[src/rtl/packet_pkg.sv]
// Constants and types shared by the packet classifier and the downstream buffer/drop stage.
package packet_pkg;

  localparam int unsigned MIN_PCKT_SIZE  = 8;
  localparam int unsigned MAX_PCKT_SIZE  = 190;
  localparam int unsigned MAC_WIDTH      = 48;
  localparam int unsigned BEAT_CNT_WIDTH = 8;

  localparam logic [MAC_WIDTH-1:0] BCAST_MAC = 48'hFFFF_FFFF_FFFF;

  localparam logic CH_DROP = 1'b0;
  localparam logic CH_PASS = 1'b1;

  typedef enum logic {
    IDLE_S,
    PKT_S
  } state_e;

endpackage

[src/rtl/avalon_st_if.sv]
// Avalon-ST stream bundle; sink/src modports are seen from the block that owns the port.
interface avalon_st_if #(
  parameter int unsigned DWIDTH        = 64,
  parameter int unsigned EMPTY_WIDTH   = 3,
  parameter int unsigned CHANNEL_WIDTH = 1
);

  logic                     valid;
  logic                     ready;
  logic [DWIDTH-1:0]        data;
  logic [EMPTY_WIDTH-1:0]   empty;
  logic                     startofpacket;
  logic                     endofpacket;
  logic [CHANNEL_WIDTH-1:0] channel;

  modport sink (
    input  valid, data, empty, startofpacket, endofpacket, channel,
    output ready
  );

  modport src (
    output valid, data, empty, startofpacket, endofpacket, channel,
    input  ready
  );

endinterface

[src/rtl/ast_pipe_reg.sv]
// One-deep Avalon-ST register slice; accepts a new beat whenever the slot is empty or draining.
module ast_pipe_reg #(
  parameter int unsigned DATA_WIDTH    = 64,
  parameter int unsigned EMPTY_WIDTH   = 3,
  parameter int unsigned CHANNEL_WIDTH = 1
) (
  input  logic                     clk_i,
  input  logic                     rst_i,
  input  logic                     in_valid_i,
  output logic                     in_ready_c_o,
  input  logic [DATA_WIDTH-1:0]    in_data_i,
  input  logic [EMPTY_WIDTH-1:0]   in_empty_i,
  input  logic                     in_sop_i,
  input  logic                     in_eop_i,
  input  logic [CHANNEL_WIDTH-1:0] in_channel_i,
  output logic                     out_valid_o,
  input  logic                     out_ready_i,
  output logic [DATA_WIDTH-1:0]    out_data_o,
  output logic [EMPTY_WIDTH-1:0]   out_empty_o,
  output logic                     out_sop_o,
  output logic                     out_eop_o,
  output logic [CHANNEL_WIDTH-1:0] out_channel_o
);

  logic                     valid_q;
  logic [DATA_WIDTH-1:0]    data_q;
  logic [EMPTY_WIDTH-1:0]   empty_q;
  logic                     sop_q;
  logic                     eop_q;
  logic [CHANNEL_WIDTH-1:0] channel_q;
  logic                     load_c;

  assign in_ready_c_o = ~rst_i & (out_ready_i | ~valid_q);
  assign load_c       = in_valid_i & in_ready_c_o;

  always_ff @(posedge clk_i or posedge rst_i) begin
    if (rst_i) begin
      valid_q   <= 1'b0;
      data_q    <= '0;
      empty_q   <= '0;
      sop_q     <= 1'b0;
      eop_q     <= 1'b0;
      channel_q <= '0;
    end else begin
      if (load_c) begin
        valid_q   <= 1'b1;
        data_q    <= in_data_i;
        empty_q   <= in_empty_i;
        sop_q     <= in_sop_i;
        eop_q     <= in_eop_i;
        channel_q <= in_channel_i;
      end else if (out_ready_i) begin
        valid_q <= 1'b0;
      end
    end
  end

  assign out_valid_o   = valid_q;
  assign out_data_o    = data_q;
  assign out_empty_o   = empty_q;
  assign out_sop_o     = sop_q;
  assign out_eop_o     = eop_q;
  assign out_channel_o = channel_q;

endmodule

[src/rtl/packet_classifier.sv]
// Tags each Avalon-ST packet with a pass/drop verdict from destination MAC and beat count;
// the verdict is final on the eop beat. One register stage, never stalls for classification.
module packet_classifier
  import packet_pkg::*;
#(
  parameter int unsigned AST_DWIDTH    = 64,
  parameter int unsigned CHANNEL_WIDTH = 1,
  parameter int unsigned CNT_WIDTH     = 32
) (
  input  logic                 clk_i,
  input  logic                 srst_i,
  input  logic                 filter_en_i,
  input  logic [47:0]          mac_addr_i,
  avalon_st_if.sink            ast_sink_if,
  avalon_st_if.src             ast_src_if,
  output logic [CNT_WIDTH-1:0] pass_cnt_o,
  output logic [CNT_WIDTH-1:0] drop_cnt_o,
  output logic [CNT_WIDTH-1:0] err_cnt_o
);

  localparam int unsigned EMPTY_WIDTH = $clog2(AST_DWIDTH / 8);
  localparam logic [BEAT_CNT_WIDTH-1:0] MIN_BEATS = BEAT_CNT_WIDTH'(MIN_PCKT_SIZE);
  localparam logic [BEAT_CNT_WIDTH-1:0] MAX_BEATS = BEAT_CNT_WIDTH'(MAX_PCKT_SIZE);

  state_e                    state_q, state_d;
  logic [BEAT_CNT_WIDTH-1:0] beat_cnt_q, beat_cnt_d;
  logic                      keep_q, keep_d;
  logic                      err_in_pkt_q, err_in_pkt_d;
  logic [CNT_WIDTH-1:0]      pass_cnt_q, pass_cnt_d;
  logic [CNT_WIDTH-1:0]      drop_cnt_q, drop_cnt_d;
  logic [CNT_WIDTH-1:0]      err_cnt_q, err_cnt_d;

  logic                      pipe_ready_c;
  logic                      accept_c;
  logic                      sop_c;
  logic                      eop_c;
  logic [MAC_WIDTH-1:0]      dest_c;
  logic                      mac_ok_c;
  logic                      fwd_c;
  logic                      keep_c;
  logic [BEAT_CNT_WIDTH-1:0] cnt_c;
  logic                      err_c;
  logic                      len_ok_c;
  logic                      verdict_c;
  logic                      sink_channel_unused;

  assign sop_c    = ast_sink_if.startofpacket;
  assign eop_c    = ast_sink_if.endofpacket;
  assign dest_c   = ast_sink_if.data[AST_DWIDTH-1 -: MAC_WIDTH];
  assign accept_c = ast_sink_if.valid & pipe_ready_c;

  assign ast_sink_if.ready   = pipe_ready_c;
  assign sink_channel_unused = ^ast_sink_if.channel;

  always_ff @(posedge clk_i or posedge srst_i) begin
    if (srst_i) begin
      state_q      <= IDLE_S;
      beat_cnt_q   <= '0;
      keep_q       <= 1'b0;
      err_in_pkt_q <= 1'b0;
      pass_cnt_q   <= '0;
      drop_cnt_q   <= '0;
      err_cnt_q    <= '0;
    end else begin
      state_q      <= state_d;
      beat_cnt_q   <= beat_cnt_d;
      keep_q       <= keep_d;
      err_in_pkt_q <= err_in_pkt_d;
      pass_cnt_q   <= pass_cnt_d;
      drop_cnt_q   <= drop_cnt_d;
      err_cnt_q    <= err_cnt_d;
    end
  end

  // Per-beat classification; packet context only advances on beats that are forwarded.
  always_comb begin
    state_d      = state_q;
    beat_cnt_d   = beat_cnt_q;
    keep_d       = keep_q;
    err_in_pkt_d = err_in_pkt_q;
    pass_cnt_d   = pass_cnt_q;
    drop_cnt_d   = drop_cnt_q;
    err_cnt_d    = err_cnt_q;

    mac_ok_c = ~filter_en_i | (dest_c == mac_addr_i) | (dest_c == BCAST_MAC);
    fwd_c    = sop_c | (state_q == PKT_S);

    if (sop_c) begin
      keep_c = mac_ok_c;
      cnt_c  = BEAT_CNT_WIDTH'(1);
      err_c  = (state_q == PKT_S);
    end else begin
      keep_c = keep_q;
      cnt_c  = (beat_cnt_q == '1) ? beat_cnt_q : beat_cnt_q + BEAT_CNT_WIDTH'(1);
      err_c  = err_in_pkt_q;
    end

    len_ok_c  = (cnt_c >= MIN_BEATS) & (cnt_c <= MAX_BEATS);
    verdict_c = eop_c ? (keep_c & len_ok_c & ~err_c) : keep_c;

    if (accept_c) begin
      if (fwd_c) begin
        keep_d       = keep_c;
        beat_cnt_d   = cnt_c;
        err_in_pkt_d = err_c;
        if (eop_c) begin
          if (verdict_c == CH_PASS) pass_cnt_d = pass_cnt_q + CNT_WIDTH'(1);
          else                      drop_cnt_d = drop_cnt_q + CNT_WIDTH'(1);
        end
      end
      if (~fwd_c | (sop_c & (state_q == PKT_S))) begin
        err_cnt_d = err_cnt_q + CNT_WIDTH'(1);
      end
      if (sop_c)      state_d = eop_c ? IDLE_S : PKT_S;
      else if (eop_c) state_d = IDLE_S;
    end
  end

  ast_pipe_reg #(
    .DATA_WIDTH    (AST_DWIDTH),
    .EMPTY_WIDTH   (EMPTY_WIDTH),
    .CHANNEL_WIDTH (CHANNEL_WIDTH)
  ) u_pipe (
    .clk_i         (clk_i),
    .rst_i         (srst_i),
    .in_valid_i    (ast_sink_if.valid & fwd_c),
    .in_ready_c_o  (pipe_ready_c),
    .in_data_i     (ast_sink_if.data),
    .in_empty_i    (ast_sink_if.empty),
    .in_sop_i      (sop_c),
    .in_eop_i      (eop_c),
    .in_channel_i  (CHANNEL_WIDTH'(verdict_c)),
    .out_valid_o   (ast_src_if.valid),
    .out_ready_i   (ast_src_if.ready),
    .out_data_o    (ast_src_if.data),
    .out_empty_o   (ast_src_if.empty),
    .out_sop_o     (ast_src_if.startofpacket),
    .out_eop_o     (ast_src_if.endofpacket),
    .out_channel_o (ast_src_if.channel)
  );

  assign pass_cnt_o = pass_cnt_q;
  assign drop_cnt_o = drop_cnt_q;
  assign err_cnt_o  = err_cnt_q;

endmodule
[src/flat_wrapper.sv]
// flat-port wrapper written by rule: the top's interface ports become plain ports
module packet_classifier_flat import packet_pkg::*;
#(
  parameter int unsigned AST_DWIDTH    = 64,
  parameter int unsigned CHANNEL_WIDTH = 1,
  parameter int unsigned CNT_WIDTH     = 32
)
  (clk_i, srst_i, filter_en_i, mac_addr_i, pass_cnt_o, drop_cnt_o, err_cnt_o, ast_sink_if_valid, ast_sink_if_data, ast_sink_if_empty, ast_sink_if_startofpacket, ast_sink_if_endofpacket, ast_sink_if_channel, ast_sink_if_ready, ast_src_if_valid, ast_src_if_data, ast_src_if_empty, ast_src_if_startofpacket, ast_src_if_endofpacket, ast_src_if_channel, ast_src_if_ready);
  avalon_st_if #(.CHANNEL_WIDTH(CHANNEL_WIDTH)) ast_sink_if_i ();
  avalon_st_if #(.CHANNEL_WIDTH(CHANNEL_WIDTH)) ast_src_if_i ();
  input  logic clk_i;
  input  logic srst_i;
  input  logic filter_en_i;
  input  logic [47:0] mac_addr_i;
  output logic [CNT_WIDTH-1:0] pass_cnt_o;
  output logic [CNT_WIDTH-1:0] drop_cnt_o;
  output logic [CNT_WIDTH-1:0] err_cnt_o;
  input wire logic [$bits(ast_sink_if_i.valid)-1:0] ast_sink_if_valid;
  input wire logic [$bits(ast_sink_if_i.data)-1:0] ast_sink_if_data;
  input wire logic [$bits(ast_sink_if_i.empty)-1:0] ast_sink_if_empty;
  input wire logic [$bits(ast_sink_if_i.startofpacket)-1:0] ast_sink_if_startofpacket;
  input wire logic [$bits(ast_sink_if_i.endofpacket)-1:0] ast_sink_if_endofpacket;
  input wire logic [$bits(ast_sink_if_i.channel)-1:0] ast_sink_if_channel;
  output wire logic [$bits(ast_sink_if_i.ready)-1:0] ast_sink_if_ready;
  output wire logic [$bits(ast_src_if_i.valid)-1:0] ast_src_if_valid;
  output wire logic [$bits(ast_src_if_i.data)-1:0] ast_src_if_data;
  output wire logic [$bits(ast_src_if_i.empty)-1:0] ast_src_if_empty;
  output wire logic [$bits(ast_src_if_i.startofpacket)-1:0] ast_src_if_startofpacket;
  output wire logic [$bits(ast_src_if_i.endofpacket)-1:0] ast_src_if_endofpacket;
  output wire logic [$bits(ast_src_if_i.channel)-1:0] ast_src_if_channel;
  input wire logic [$bits(ast_src_if_i.ready)-1:0] ast_src_if_ready;
  assign ast_sink_if_i.valid = ast_sink_if_valid;
  assign ast_sink_if_i.data = ast_sink_if_data;
  assign ast_sink_if_i.empty = ast_sink_if_empty;
  assign ast_sink_if_i.startofpacket = ast_sink_if_startofpacket;
  assign ast_sink_if_i.endofpacket = ast_sink_if_endofpacket;
  assign ast_sink_if_i.channel = ast_sink_if_channel;
  assign ast_sink_if_ready = ast_sink_if_i.ready;
  assign ast_src_if_valid = ast_src_if_i.valid;
  assign ast_src_if_data = ast_src_if_i.data;
  assign ast_src_if_empty = ast_src_if_i.empty;
  assign ast_src_if_startofpacket = ast_src_if_i.startofpacket;
  assign ast_src_if_endofpacket = ast_src_if_i.endofpacket;
  assign ast_src_if_channel = ast_src_if_i.channel;
  assign ast_src_if_i.ready = ast_src_if_ready;
  packet_classifier #(.AST_DWIDTH(AST_DWIDTH), .CHANNEL_WIDTH(CHANNEL_WIDTH), .CNT_WIDTH(CNT_WIDTH)) u_core (.clk_i(clk_i), .srst_i(srst_i), .filter_en_i(filter_en_i), .mac_addr_i(mac_addr_i), .ast_sink_if(ast_sink_if_i), .ast_src_if(ast_src_if_i), .pass_cnt_o(pass_cnt_o), .drop_cnt_o(drop_cnt_o), .err_cnt_o(err_cnt_o));
endmodule
[config.mk]
export PLATFORM = asap7
export DESIGN_NAME = packet_classifier_flat
export DESIGN_NICKNAME = d
export VERILOG_FILES = /design/src/rtl/packet_pkg.sv /design/src/rtl/avalon_st_if.sv /design/src/rtl/ast_pipe_reg.sv /design/src/rtl/packet_classifier.sv /design/src/flat_wrapper.sv
export SDC_FILE = /design/constraint.sdc
export NUM_CORES = 1
export LEC_CHECK = 0
export ABC_AREA = 1
export BUFFER_PORTS_ARGS = -buffer_cell BUFx3_ASAP7_75t_R
export CORE_AREA = 3 3 20.1 20.3
export CORNER = TC
export CTS_CLUSTER_DIAMETER = 5
export DETAILED_ROUTE_END_ITERATION = 8
export DIE_AREA = 0 0 23.1 23.3
export PLACE_DENSITY = 0.83
export SLEW_MARGIN = 20
export SYNTH_ARGS = -nofsm -noshare
export SYNTH_HDL_FRONTEND = slang
export SYNTH_SLANG_ARGS = --single-unit
[constraint.sdc]
# times in ps, capacitances in fF
create_clock -name clk_i -period 650 [get_ports clk_i]
set_clock_uncertainty 15 [all_clocks]
set_input_delay 130 -clock clk_i [delete_from_list [all_inputs] [get_ports clk_i]]
set_output_delay 130 -clock clk_i [all_outputs]
set_load 2 [all_outputs]
* Word-level counts from Yosys, hierarchy flattened
Index checks and enable logic that the tools add are counted.
** Word-level totals
- Bits in registers :: 178
- Bits of input ports :: 123
- Output and inout port bits :: 168
** Operators by class
- $add $sub $neg :: 4
- Magnitude comparators :: 2
- Equal/unequal tests :: 3
- Multiplexer cells :: 10
- Bitwise logic cells :: 19
- Reduce and logical (&&, ||, !) cells :: 7
** Operator list (number)
- $add 32x1->32 const B :: 3
- $eq 48x48->1 :: 1
- $eq 48x48->1 const B :: 1
- $mux 8 :: 2
- $add 8x1->8 const B :: 1
- $and 1x1->1 :: 8
- $eq 8x8->1 const B :: 1
- $ge 8x4->1 const B :: 1
- $le 8x8->1 const B :: 1
- $mux 1 :: 8
- $reduce_and 4->1 :: 2
- $not 1->1 :: 6
- $reduce_and 2->1 :: 3
- $or 1x1->1 :: 5
- $reduce_bool 2->1 :: 2

* Logic depth before layout (Yosys ltp)
Gate-level depths: netlist (run 1).
- Word-level depth :: 10
- Gate-level depth with buffers :: 13
- Gate-level depth less buffers :: 12

* Hierarchy
A second synthesis (run 1) with hierarchy kept.
** Second synthesis, totals
- Cells, all modules :: 1327
- Area, all modules :: 193.885 µm²
** Modules (own cells, without submodules)
- packet_classifier :: times used 1, cells an instance 937, area each 127.706 µm²
- ast_pipe_reg :: times used 1, cells an instance 390, area each 66.179 µm²

* Least setup slack after synthesis (run 1)
OpenSTA, ideal clock, no wires.
- Kind :: input -> register
- Start :: input port ast_sink_if_startofpacket
- End :: register u_core.drop_cnt_q[0], in the netlist u_core.drop_cnt_o[0]
- Arrival time :: 389.0 ps
- Required time :: 607.1 ps
- Setup slack :: 218.1 ps
- Stages on the path :: 10
- Cell sequence :: BUFx2 > INVx2 > NOR2x1 > AO21x1 > NOR2x1 > INVx1 > AOI21x1 > NAND2x2 > OAI21x1 > XOR2x1
** Between the ends
- Cells in the longest elaborated chain, start to end :: 8
- Elaborated cells on any way between the ends :: 13
** RTL lines
- from (decl) :: RTL line flat_wrapper.sv:21 : input wire logic [$bits(ast_sink_if_i.startofpacket)-1:0] ast_sink_if_startofpacket;
- $mux 8 :: RTL line packet_classifier.sv:88 : if (sop_c) begin
- $ge 8x4->1 / $le 8x8->1 (equally long branches) :: RTL line packet_classifier.sv:98 : len_ok_c = (cnt_c >= MIN_BEATS) & (cnt_c <= MAX_BEATS);
- $and 1x1->1 :: RTL line packet_classifier.sv:98
- $and 1x1->1 (2 in a row) :: RTL line packet_classifier.sv:99 : verdict_c = eop_c ? (keep_c & len_ok_c & ~err_c) : keep_c;
- $mux 1 :: RTL line packet_classifier.sv:99
- $not 1->1 (no line)
- $reduce_and 4->1 (no line) (*)
- to (signal assigned) :: RTL line packet_classifier.sv:70 : drop_cnt_q <= drop_cnt_d;
- to (decl) :: RTL line packet_classifier.sv:30 : logic [CNT_WIDTH-1:0] drop_cnt_q, drop_cnt_d;
Every way passes the cells marked *; elsewhere a longest branch is shown, timed or not.
A chain may end at the register's enable or synchronous reset.

* Worst setup path after layout (run 1)
- Start :: register u_core.beat_cnt_q[0]
- End :: register u_core.pass_cnt_q[13], in the netlist u_core.pass_cnt_o[13]
** Between the ends
- Cells in the longest elaborated chain, start to end :: 9
- Elaborated cells on any way between the ends :: 11
** RTL lines
- from (decl) :: RTL line packet_classifier.sv:26 : logic [BEAT_CNT_WIDTH-1:0] beat_cnt_q, beat_cnt_d;
- from (signal assigned) :: RTL line packet_classifier.sv:66 : beat_cnt_q <= beat_cnt_d;
- $add 8x1->8 / $eq 8x8->1 (equally long branches) :: RTL line packet_classifier.sv:94 : cnt_c = (beat_cnt_q == '1) ? beat_cnt_q : beat_cnt_q + BEAT_CNT_WIDTH'(1);
- $mux 8 (*) :: RTL line packet_classifier.sv:94
- $mux 8 (*) :: RTL line packet_classifier.sv:88
- $ge 8x4->1 / $le 8x8->1 (equally long branches) :: RTL line packet_classifier.sv:98
- $and 1x1->1 (*) :: RTL line packet_classifier.sv:98
- $and 1x1->1 (*) (2 in a row) :: RTL line packet_classifier.sv:99
- $mux 1 (*) :: RTL line packet_classifier.sv:99
- $reduce_and 4->1 (no line) (*)
- to (signal assigned) :: RTL line packet_classifier.sv:69 : pass_cnt_q <= pass_cnt_d;
- to (decl) :: RTL line packet_classifier.sv:29 : logic [CNT_WIDTH-1:0] pass_cnt_q, pass_cnt_d;
Marks and branches as above.

==> impl_metrics.csv, run 1 <==
group,metric,value,unit
status,status,"finished clean",
timing,hold_violations,0,
timing,tightestPinTransition,193.6,ps
worst_setup_path,critPathKind,"reg -> reg",
worst_setup_path,max_stage_delay,95,ps
global_route,gr-max-usage-layer,"M2",
floorplanning,start_util,0.5566,
timing,timing.final.crit_share,0.7501,
timing,finalMaxSlewViolations,0,
yosys,synth_area,161.6,sq um
timing,rsz0062_at_grt,"no",
cts,cts_hold_buf,0,
global_route,grt_use_m3,0.1612,
detailed_routing,detail_route.iter0.violations,223,
floorplanning,core_area,290.3,sq um
global_route,grt_pass1_wl,5983,microns
yosys,yosysUniqueCellTypes,37,
timing,whs,40.46,ps
worst_setup_path,crit_path_frequent_cell,"NAND2x2",
worst_setup_path,arrival,539,ps
worst_setup_path,r2r_slack,162,ps
timing,setup_slack,162.4,ps
timing,min_period,487.6,ps
yosys,synth.ff_latch_count,178,
global_route,overflow,0,
worst_setup_path,cp.required,701,ps
detailed_routing,wl_per_cell,2.214,microns
place,placed_area,196.2,sq um
cts,cts_buffers,17,
cts,cts_root_buffer,"BUFx4",
yosys,synth_warnings,1,
cts,postCtsSetupBuffers,0,
cts,clock-sinks,178,
place,hpwl,3222,microns
global_route,use_m4,0.07334,
place,dp_slack,108.0,ps
detailed_routing,drt_wl_total,3945,microns
finish,drive_gt1_frac,0.2941,
pwr,power-per-cell-area,5445,nW/um^2
detailed_routing,num_vias,11500,
pwr,switchingPower,0.0004195,W
job,max-cap-violations,0,
global_route,grt_pass1_vias,11090,
worst_setup_path,r2r-start,"u_core.beat_cnt_q[0]",
yosys,syn_avg_cell_area,0.1365,sq um
global_route,grtUsageTotal,0.08821,
floorplanning,chipWidth,23.10,microns
floorplanning,dieArea,538.2,sq um
floorplanning,rows,63,
global_route,grt_start_max_net_pins,149,
finish,final_area,203.8,sq um
pwr,p_sw_frac,0.3780,
detailed_routing,antenna_left,0,
detailed_routing,drt_first_pass_iters,4,
pwr,pwr-share-clk,0.240,
worst_setup_path,worst-path-stages,12,
place,gp_congestion,0.5473,
worst_setup_path,path_buf_inv,1,
worst_setup_path,endpoint_kind,"flip-flop",
finish,fin_util,0.7022,
detailed_routing,drc,0,
yosys,ys_seq_area_frac,0.4177,
worst_setup_path,r2r_cells,12,
worst_setup_path,endpoint,"u_core.pass_cnt_o[13]",
timing,setup_viol,0,
pwr,vdd_drop_max,0.003327,V
hold_path,worstHoldPathType,"reg -> reg",
finish,nNetsFinal,1766,
finish,area_delta_synth_final,26.16,%
cts,cts_tree,"done",
cts,worstSkewPairLatency,89,ps
floorplanning,io_pins,291,
worst_setup_path,start_kind,"flip-flop",
pwr,p_int,0.0006902,W
worst_setup_path,path_cells,"NOR2x2 -> NAND2x2 -> NOR2x2 -> NAND2x2 -> OAI21x1 -> NAND2x1 -> OAI21x1 -> NAND2x2 -> INVx3 -> NOR3x2 -> AOI21x1 -> NOR2x1",
pwr,cellLeakagePower,152.9,nW
floorplanning,die_y,23.30,microns
pwr,p_comb_frac,0.394,
cts,clockBufferDepth,2,
yosys,syn_inst,1184,
cts,post_cts_resized,0,
cts,htreeDepth,4,
timing,relSlewSlack,0.3950,
place,io_buffer_count,289,
timing,max_freq,2051,MHz
cts,clk_pin_slew_worst_paths,18,ps
worst_setup_path,critPathLaunch,"u_core.beat_cnt_q[0]",
timing,finalSetupTns,0,ps
global_route,grt_use_m2,0.1658,
worst_setup_path,critPathSlowestCell,"NOR3x2",
worst_setup_path,r2r_end,"u_core.pass_cnt_o[13]",
pwr,p_seq_frac,0.366,
finish,final_cell_mix,"292 x BUFx3, 225 x INVx1, 207 x NOR2x1",
finish,diodes,0,
finish,final_common_cell,"BUFx3",
worst_setup_path,path_delay_family,"simple AND/OR/NAND/NOR gates",
worst_setup_path,critPathMaxFanout,33,
detailed_routing,via_per_inst,6.455,
-- worst reg2reg max path, stage by stage (launching register included) --
cell	delay [ps]
DFFASRHQNx1	79
NOR2x2	35
NAND2x2	23
NOR2x2	21
NAND2x2	31
OAI21x1	19
NAND2x1	19
OAI21x1	20
NAND2x2	20
INVx3	32
NOR3x2	96
AOI21x1	41
NOR2x1	16
-- worst min path at each step --
stage / start / end / slack, ps / cells after the start
after floorplan: u_core.err_cnt_o[29] / u_core.err_cnt_o[29] / 40 / 1
after global placement: u_core.err_cnt_o[29] / u_core.err_cnt_o[29] / 41 / 1
after detailed placement: u_core.err_cnt_o[29] / u_core.err_cnt_o[29] / 41 / 1
after CTS: u_core.err_cnt_o[29] / u_core.err_cnt_o[29] / 41 / 1
after global routing: ast_sink_if_data[12] / u_core.u_pipe.out_data_o[12] / 37 / 2
final: u_core.err_cnt_o[29] / u_core.err_cnt_o[29] / 40 / 1
-- per-stage QoR --
stage / total power [W] / instances
6_report: 0.001110 / 1782
5_1_grt: 0.001151 / 1782
4_1_cts: 0.001116 / 1779
3_5_place_dp: 0.0008515 / 1747
3_3_place_gp: 0.0008454 / 1747
2_1_floorplan: 0.0007020 / 1361
-- flip-flops by register name, indices dropped and copies added, names as in the netlist, 3 cells and up --
name / cells
u_core.drop_cnt_o: 32
u_core.pass_cnt_o: 32
u_core.err_cnt_o: 32
u_core.u_pipe.out_empty_o: 3
u_core.u_pipe.out_data_o: 64
u_core.beat_cnt_q: 8
-- routing by layer --
layer / vias to the layer above / routed length, microns
M1: 4401 / -
M2: 6202 / 1236
M3: 753 / 1737
M4: 146 / 708
M5: 0 / 263
M6: 0 / 0
M7: - / 0
-- power by group through the flow --
stage	clock network [W]	logic, W	registers [W]
after global placement	0	0.000434	0.000411
final	0.000266	0.000437	0.000406
after CTS	0.000268	0.000441	0.000407
after detailed placement	0	0.000439	0.000412
after global routing	0.000278	0.000462	0.000411
after floorplan	0	0.000295	0.000407
-- final cells by class --
class	count	area [sq um]
tie	178	7.786
clock inverter	15	2.974
timing repair buffer	298	27.35
multi-input combinational	740	81.02
fill	1494	86.43
tap	126	3.674
sequential	178	67.48
clock buffer	17	3.368
inverter	230	10.18
-- cell families after synthesis --
| group | synth area share |
|---|---|
| simple gates | 0.2810 |
| xor+xnor | 0.1083 |
| other cells | 0.0002707 |
| flops | 0.4177 |
| buf+inv | 0.08059 |
| compound gates | 0.1122 |
-- synthesized netlist by cell type (all sizes together) --
cell / n / share of area
OA22: 1 / 0.00090
AND4: 20 / 0.013
OAI21: 27 / 0.019
AO31: 1 / 0.0014
DFFASRHQN: 178 / 0.42
NAND2: 83 / 0.047
OA21: 5 / 0.0032
XNOR2: 49 / 0.049
AOI22: 2 / 0.0018
NOR2: 210 / 0.11
AO22: 2 / 0.0016
OR5: 2 / 0.0014
OAI22: 3 / 0.0027
INV: 230 / 0.063
NOR3: 42 / 0.043
AND2: 26 / 0.014
XOR2: 60 / 0.060
NAND3: 12 / 0.012
BUF: 35 / 0.018
TIEHI: 1 / 0.00027
OR2: 1 / 0.00054
AND5: 6 / 0.0043
OR4: 9 / 0.0057
AOI21: 55 / 0.040
AO21: 75 / 0.041
AND3: 39 / 0.021
AO32: 1 / 0.00072
OR3: 9 / 0.0049
Power figures use the tool's default switching activity.
==> inputs of run 2 (changes only) <==
Clock period 650 ps to 470 ps, I/O delays scaled along.
==> run 2 against run 1 <==
Register-to-register slack worse by 130 ps. Sequential cell count unchanged. Core utilization about the same. Critical path depth fell by 1. Clock power increased by 39%. Cell area about the same. Combinational power up 38%. Sequential share of layout area about the same. Final cell count up 0.51%. Maximum frequency is 11% higher. Global-route usage is essentially flat. Die area unchanged. Largest power group unchanged.
==> impl_metrics.csv, run 2 (synthesis gave the netlist of run 1 again) <==
group,metric,value,unit
worst_setup_path,critPathSlowestCell,"DFFASRHQNx1",
worst_setup_path,r2r_slack,31,ps
floorplanning,core_area,290.3,sq um
finish,fillers,1501,
finish,final_cell_mix,"300 x BUFx3, 225 x INVx1, 207 x NOR2x1",
pwr,cellLeakagePower,152.8,nW
cts,worstSkewPairLatency,88,ps
finish,drive_gt1_frac,0.2979,
worst_setup_path,cp.required,520,ps
finish,multiInputGateArea,81.02,sq um
floorplanning,chipWidth,23.10,microns
global_route,overflow,0,
floorplanning,dieArea,538.2,sq um
job,max-cap-violations,0,
global_route,grtUsageTotal,0.08829,
timing,rsz0062_at_grt,"no",
cts,cts_hold_buf,0,
cts,postCtsSetupBuffers,0,
cts,cts_root_buffer,"BUFx4",
floorplanning,die_y,23.30,microns
detailed_routing,wl_m2,1263,microns
status,status,"finished clean",
timing,relSlewSlack,0.2431,
cts,clock-sinks,178,
finish,final_common_cell,"BUFx3",
floorplanning,start_util,0.5566,
timing,max_freq,2276,MHz
floorplanning,io_pins,291,
cts,cts_buffers,17,
timing,finalMaxSlewViolations,0,
detailed_routing,num_vias,11510,
finish,area_delta_synth_final,26.12,%
hold_path,worstHoldPathType,"in -> async",
detailed_routing,detail_route.iter0.violations,283,
detailed_routing,drt_wl_total,3946,microns
worst_setup_path,start_kind,"flip-flop",
worst_setup_path,critPathMaxFanout,47,
place,io_buffer_count,289,
detailed_routing,via_per_inst,6.428,
global_route,grt_start_max_net_pins,89,
finish,regArea,67.48,sq um
timing,hold_violations,0,
timing,setup_viol,0,
cts,htreeDepth,4,
cts,clk_pin_slew_worst_paths,19,ps
place,hpwl,3279,microns
timing,min_period,439.3,ps
detailed_routing,wl_m3,1764,microns
worst_setup_path,endpoint_kind,"flip-flop",
worst_setup_path,path_cells,"NOR2x2 -> NAND2x2 -> NOR2x2 -> NAND2x2 -> AND2x2 -> AO21x1 -> AOI21x1 -> NAND3x1 -> BUFx10 -> NOR3x1 -> NOR2x1",
detailed_routing,antenna_left,0,
timing,timing.final.crit_share,0.9348,
timing,tightestPinTransition,242.2,ps
cts,post_cts_resized,0,
detailed_routing,wl_m4,659,microns
global_route,grt_pass1_wl,6024,microns
detailed_routing,drt_first_pass_iters,4,
timing,finalSetupTns,0,ps
pwr,power-per-cell-area,7539,nW/um^2
cts,cts_tree,"done",
detailed_routing,wl_per_cell,2.203,microns
floorplanning,rows,63,
finish,diodes,0,
finish,largest_reg_flops,64,
finish,nNetsFinal,1775,
pwr,vdd_drop_max,0.004059,V
worst_setup_path,max_stage_delay,79,ps
cts,clockBufferDepth,2,
worst_setup_path,critPathKind,"reg -> reg",
global_route,grt_pass1_vias,10880,
place,gp_congestion,0.5438,
worst_setup_path,arrival,489,ps
pwr,total_power,0.001536,W
detailed_routing,drc,0,
-- run 2: per-stage QoR --
stage | instances | utilization | hold WS (ps) | area, sq um | worst slack, ps
CTS | 1791 | 0.7020 | 5.802 | 203.8 | 35.92
detailed placement | 1759 | 0.6803 | 41.60 | 197.5 | 36.93
global route | 1791 | 0.7020 | 1.219 | 203.8 | 7.941
global placement | 1759 | 0.6803 | 41.25 | 197.5 | 40.32
floorplan | 1361 | - | 39.79 | 169.3 | 72.20
finish | 1791 | 0.7020 | 3.387 | 203.8 | 30.67
-- run 2: worst paths after layout --
path / from / to / depth (start not counted)
worst max-delay path: u_core.beat_cnt_q[0] / u_core.pass_cnt_o[11] / 11
worst min register to register: u_core.err_cnt_o[29] / u_core.err_cnt_o[29] / 1
worst min-delay path: srst_i / u_core.u_pipe.out_data_o[53] / 2
worst max register to register: u_core.beat_cnt_q[0] / u_core.pass_cnt_o[11] / 11
min in group clk_i: ast_sink_if_data[4] / u_core.u_pipe.out_data_o[4] / 2
max in group asynchronous: srst_i / u_core.drop_cnt_o[31] / 3
-- run 2: where the power goes --
| group | leakage, nW | internal (W) | switching (W) |
|---|---|---|---|
| sequential | 30.2 | 0.000484 | 0.0000777 |
| clock | 7.20 | 0.000171 | 0.000199 |
| combinational | 115 | 0.000298 | 0.000306 |
| total | 153 | 0.000953 | 0.000583 |
-- run 2: final cells by class --
| cell class | count | share of cell area |
|---|---|---|
| clock buffer | 17 | 0.01653 |
| clock inverter | 15 | 0.01431 |
| inverter | 230 | 0.05002 |
| multi-input combinational | 740 | 0.3976 |
| sequential | 178 | 0.3312 |
| tap | 126 | 0.01803 |
| tie | 178 | 0.03821 |
| timing repair buffer | 307 | 0.1341 |
-- run 2: critical path, delay by kind of cell, from the launching register on --
| kind | cells | cell delay [ps] |
|---|---|---|
| compound gates | 2 | 42 |
| buf+inv | 1 | 42 |
| flops | 1 | 79 |
| simple gates | 8 | 212 |
-- run 2: per-layer routing --
layer | global-route usage | part of all wire
M6 | 0 | 0
M7 | 0 | 0
M3 | 0.1633 | 0.45
M4 | 0.06615 | 0.17
M2 | 0.1702 | 0.32
M5 | 0.03718 | 0.065
==> inputs of run 3 (changes only) <==
Settings changed: PLACE_DENSITY 0.83 to 0.91, RECOVER_POWER from default to 25.
==> run 3 against run 2 <==
Register-to-register slack better by 2 ps. Sequential cell count is the same. Global-route usage about the same. Critical endpoint is now u_core.pass_cnt_o[2]. Non-clock buffer count grew 3.
==> impl_metrics.csv, run 3 (synthesis gave the netlist of run 1 again) <==
group,metric,value,unit
worst_setup_path,cp.required,521,ps
place,dp_slack,41.73,ps
timing,hold_violations,0,
timing,max_freq,2287,MHz
detailed_routing,num_vias,11530,
floorplanning,rows,63,
worst_setup_path,worst-path-stages,11,
timing,whs,5.099,ps
status,status,"finished clean",
worst_setup_path,critPathSlowestCell,"DFFASRHQNx1",
timing,tightestPinTransition,245.1,ps
finish,final_cell_mix,"298 x BUFx3, 225 x INVx1, 207 x NOR2x1",
worst_setup_path,r2r_slack,33,ps
worst_setup_path,endpoint_kind,"flip-flop",
cts,cts_buffers,17,
finish,nNetsFinal,1778,
global_route,grtUsageTotal,0.08877,
place,hpwl,3315,microns
pwr,cellLeakagePower,152.5,nW
detailed_routing,drt_first_pass_iters,4,
cts,clk_pin_slew_worst_paths,22,ps
hold_path,worstHoldStart,"ast_sink_if_data[8]",
detailed_routing,drc,0,
worst_setup_path,arrival,489,ps
global_route,overflow,0,
detailed_routing,drt_wl_total,4014,microns
cts,htreeDepth,4,
floorplanning,io_pins,291,
job,max-cap-violations,0,
floorplanning,core_area,290.3,sq um
global_route,grt_start_max_net_pins,121,
timing,finalSetupTns,0,ps
cts,cts_root_buffer,"BUFx4",
place,io_buffer_count,289,
cts,postCtsSetupBuffers,0,
timing,min_period,437.3,ps
hold_path,worstHoldPathType,"in -> reg",
global_route,gr-max-usage-layer,"M3",
worst_setup_path,path_cells,"NOR2x2 -> NAND2x2 -> NOR2x2 -> NAND2x2 -> AND2x2 -> AO21x1 -> AOI21x1 -> NAND3x1 -> BUFx6f -> NOR3x1 -> NOR2x1",
place,gp_congestion,0.5617,
finish,fin_util,0.7018,
finish,diodes,0,
finish,final_area,203.7,sq um
cts,clock-sinks,178,
global_route,grt_pass1_vias,11120,
global_route,grt_pass1_wl,6034,microns
worst_setup_path,max_stage_delay,79,ps
timing,relSlewSlack,0.2340,
cts,worstSkewPairLatency,88,ps
worst_setup_path,path_buf_inv,1,
timing,setup_slack,32.68,ps
worst_setup_path,start_kind,"flip-flop",
finish,drive_gt1_frac,0.2992,
cts,clockBufferDepth,2,
floorplanning,dieArea,538.2,sq um
detailed_routing,wl_per_cell,2.237,microns
global_route,use_m4,0.07204,
worst_setup_path,r2r_cells,11,
worst_setup_path,critPathMaxFanout,33,
pwr,vdd_drop_max,0.003537,V
detailed_routing,via_per_inst,6.426,
worst_setup_path,critPathKind,"reg -> reg",
detailed_routing,detail_route.iter0.violations,246,
floorplanning,start_util,0.5566,
timing,timing.final.crit_share,0.9305,
detailed_routing,antenna_left,0,
finish,largest_reg_flops,64,
floorplanning,chipWidth,23.10,microns
timing,rsz0062_at_grt,"no",
timing,setup_viol,0,
finish,final_common_cell,"BUFx3",
hold_path,hold_end,"u_core.u_pipe.out_data_o[8]",
global_route,grt_use_m3,0.1716,
floorplanning,die_y,23.30,microns
cts,post_cts_resized,0,
cts,cts_tree,"done",
worst_setup_path,critPathLaunch,"u_core.beat_cnt_q[0]",
worst_setup_path,r2r-start,"u_core.beat_cnt_q[0]",
pwr,power-per-cell-area,7593,nW/um^2
hold_path,hold_depth,2,
timing,finalMaxSlewViolations,0,
worst_setup_path,path_delay_family,"simple AND/OR/NAND/NOR gates",
place,placed_area,197.3,sq um
worst_setup_path,r2r_end,"u_core.pass_cnt_o[2]",
finish,area_delta_synth_final,26.09,%
global_route,grt_use_m2,0.1592,
==> run 3: changes by cell type in the layout (fill, tap and decap cells not counted) <==
cell / previous run / this run
BUFx3: 300 / 298
BUFx8: 0 / 1
INVx8: 2 / 3
CKINVDCx6p67: 2 / 3
CKINVDCx5p33: 3 / 2
INVx5: 3 / 4
CKINVDCx8: 1 / 0
BUFx6f: 6 / 3
INVx3: 3 / 1
BUFx2: 0 / 8
==> run 3: what timing repair did <==
action,4_1_cts,5_1_grt
endpoints found under the hold margin,0,4
setup endpoints to repair,0,0
hold buffers,0,4
==> run 3: worst register-to-register path: stages, from the launching register on <==
cell         delay [ps]
DFFASRHQNx1          79
NOR2x2               35
NAND2x2              24
NOR2x2               21
NAND2x2              31
AND2x2               34
AO21x1               22
AOI21x1              21
NAND3x1              33
BUFx6f               43
NOR3x1               47
NOR2x1               13
==> run 3: worst max-delay path by stage <==
stage | endpoint | slack, ps
floorplan | u_core.drop_cnt_o[0] | 72
global placement | u_core.u_pipe.out_data_o[33] | 47
detailed placement | u_core.u_pipe.out_data_o[37] | 42
CTS | u_core.drop_cnt_o[30] | 42
global route | u_core.drop_cnt_o[21] | 20
finish | u_core.pass_cnt_o[2] | 33
==> run 3: layer usage <==
layer	vias to the layer above	wire [microns]
M7	-	0
M1	4425	-
M5	0	244
M4	149	715
M6	0	0
M2	6167	1191
M3	787	1863
==> run 3: metrics by stage <==
step                 power, W  std cells
floorplan           0.0009691       1361
global placement     0.001172       1758
detailed placement   0.001183       1758
CTS                  0.001557       1790
global route         0.001602       1794
finish               0.001547       1794
==> run 3: final cells by class <==
cell class,count,area (sq um)
multi-input cells,740,81.02
clock inverters,14,2.726
inverters,230,10.19
repair buffers,310,27.29
flip-flops and latches,178,67.48
well taps,126,3.674
clock buffers,18,3.543
fillers,1362,86.55
tie cells,178,7.786
==> run 3: report_power, final <==
group / internal (W) / total [W] / switching (W)
clock network: 0.000178 / 0.000377 / 0.000199
logic: 0.000298 / 0.000607 / 0.000309
registers: 0.000484 / 0.000562 / 0.0000783
total: 0.000960 / 0.00155 / 0.000587
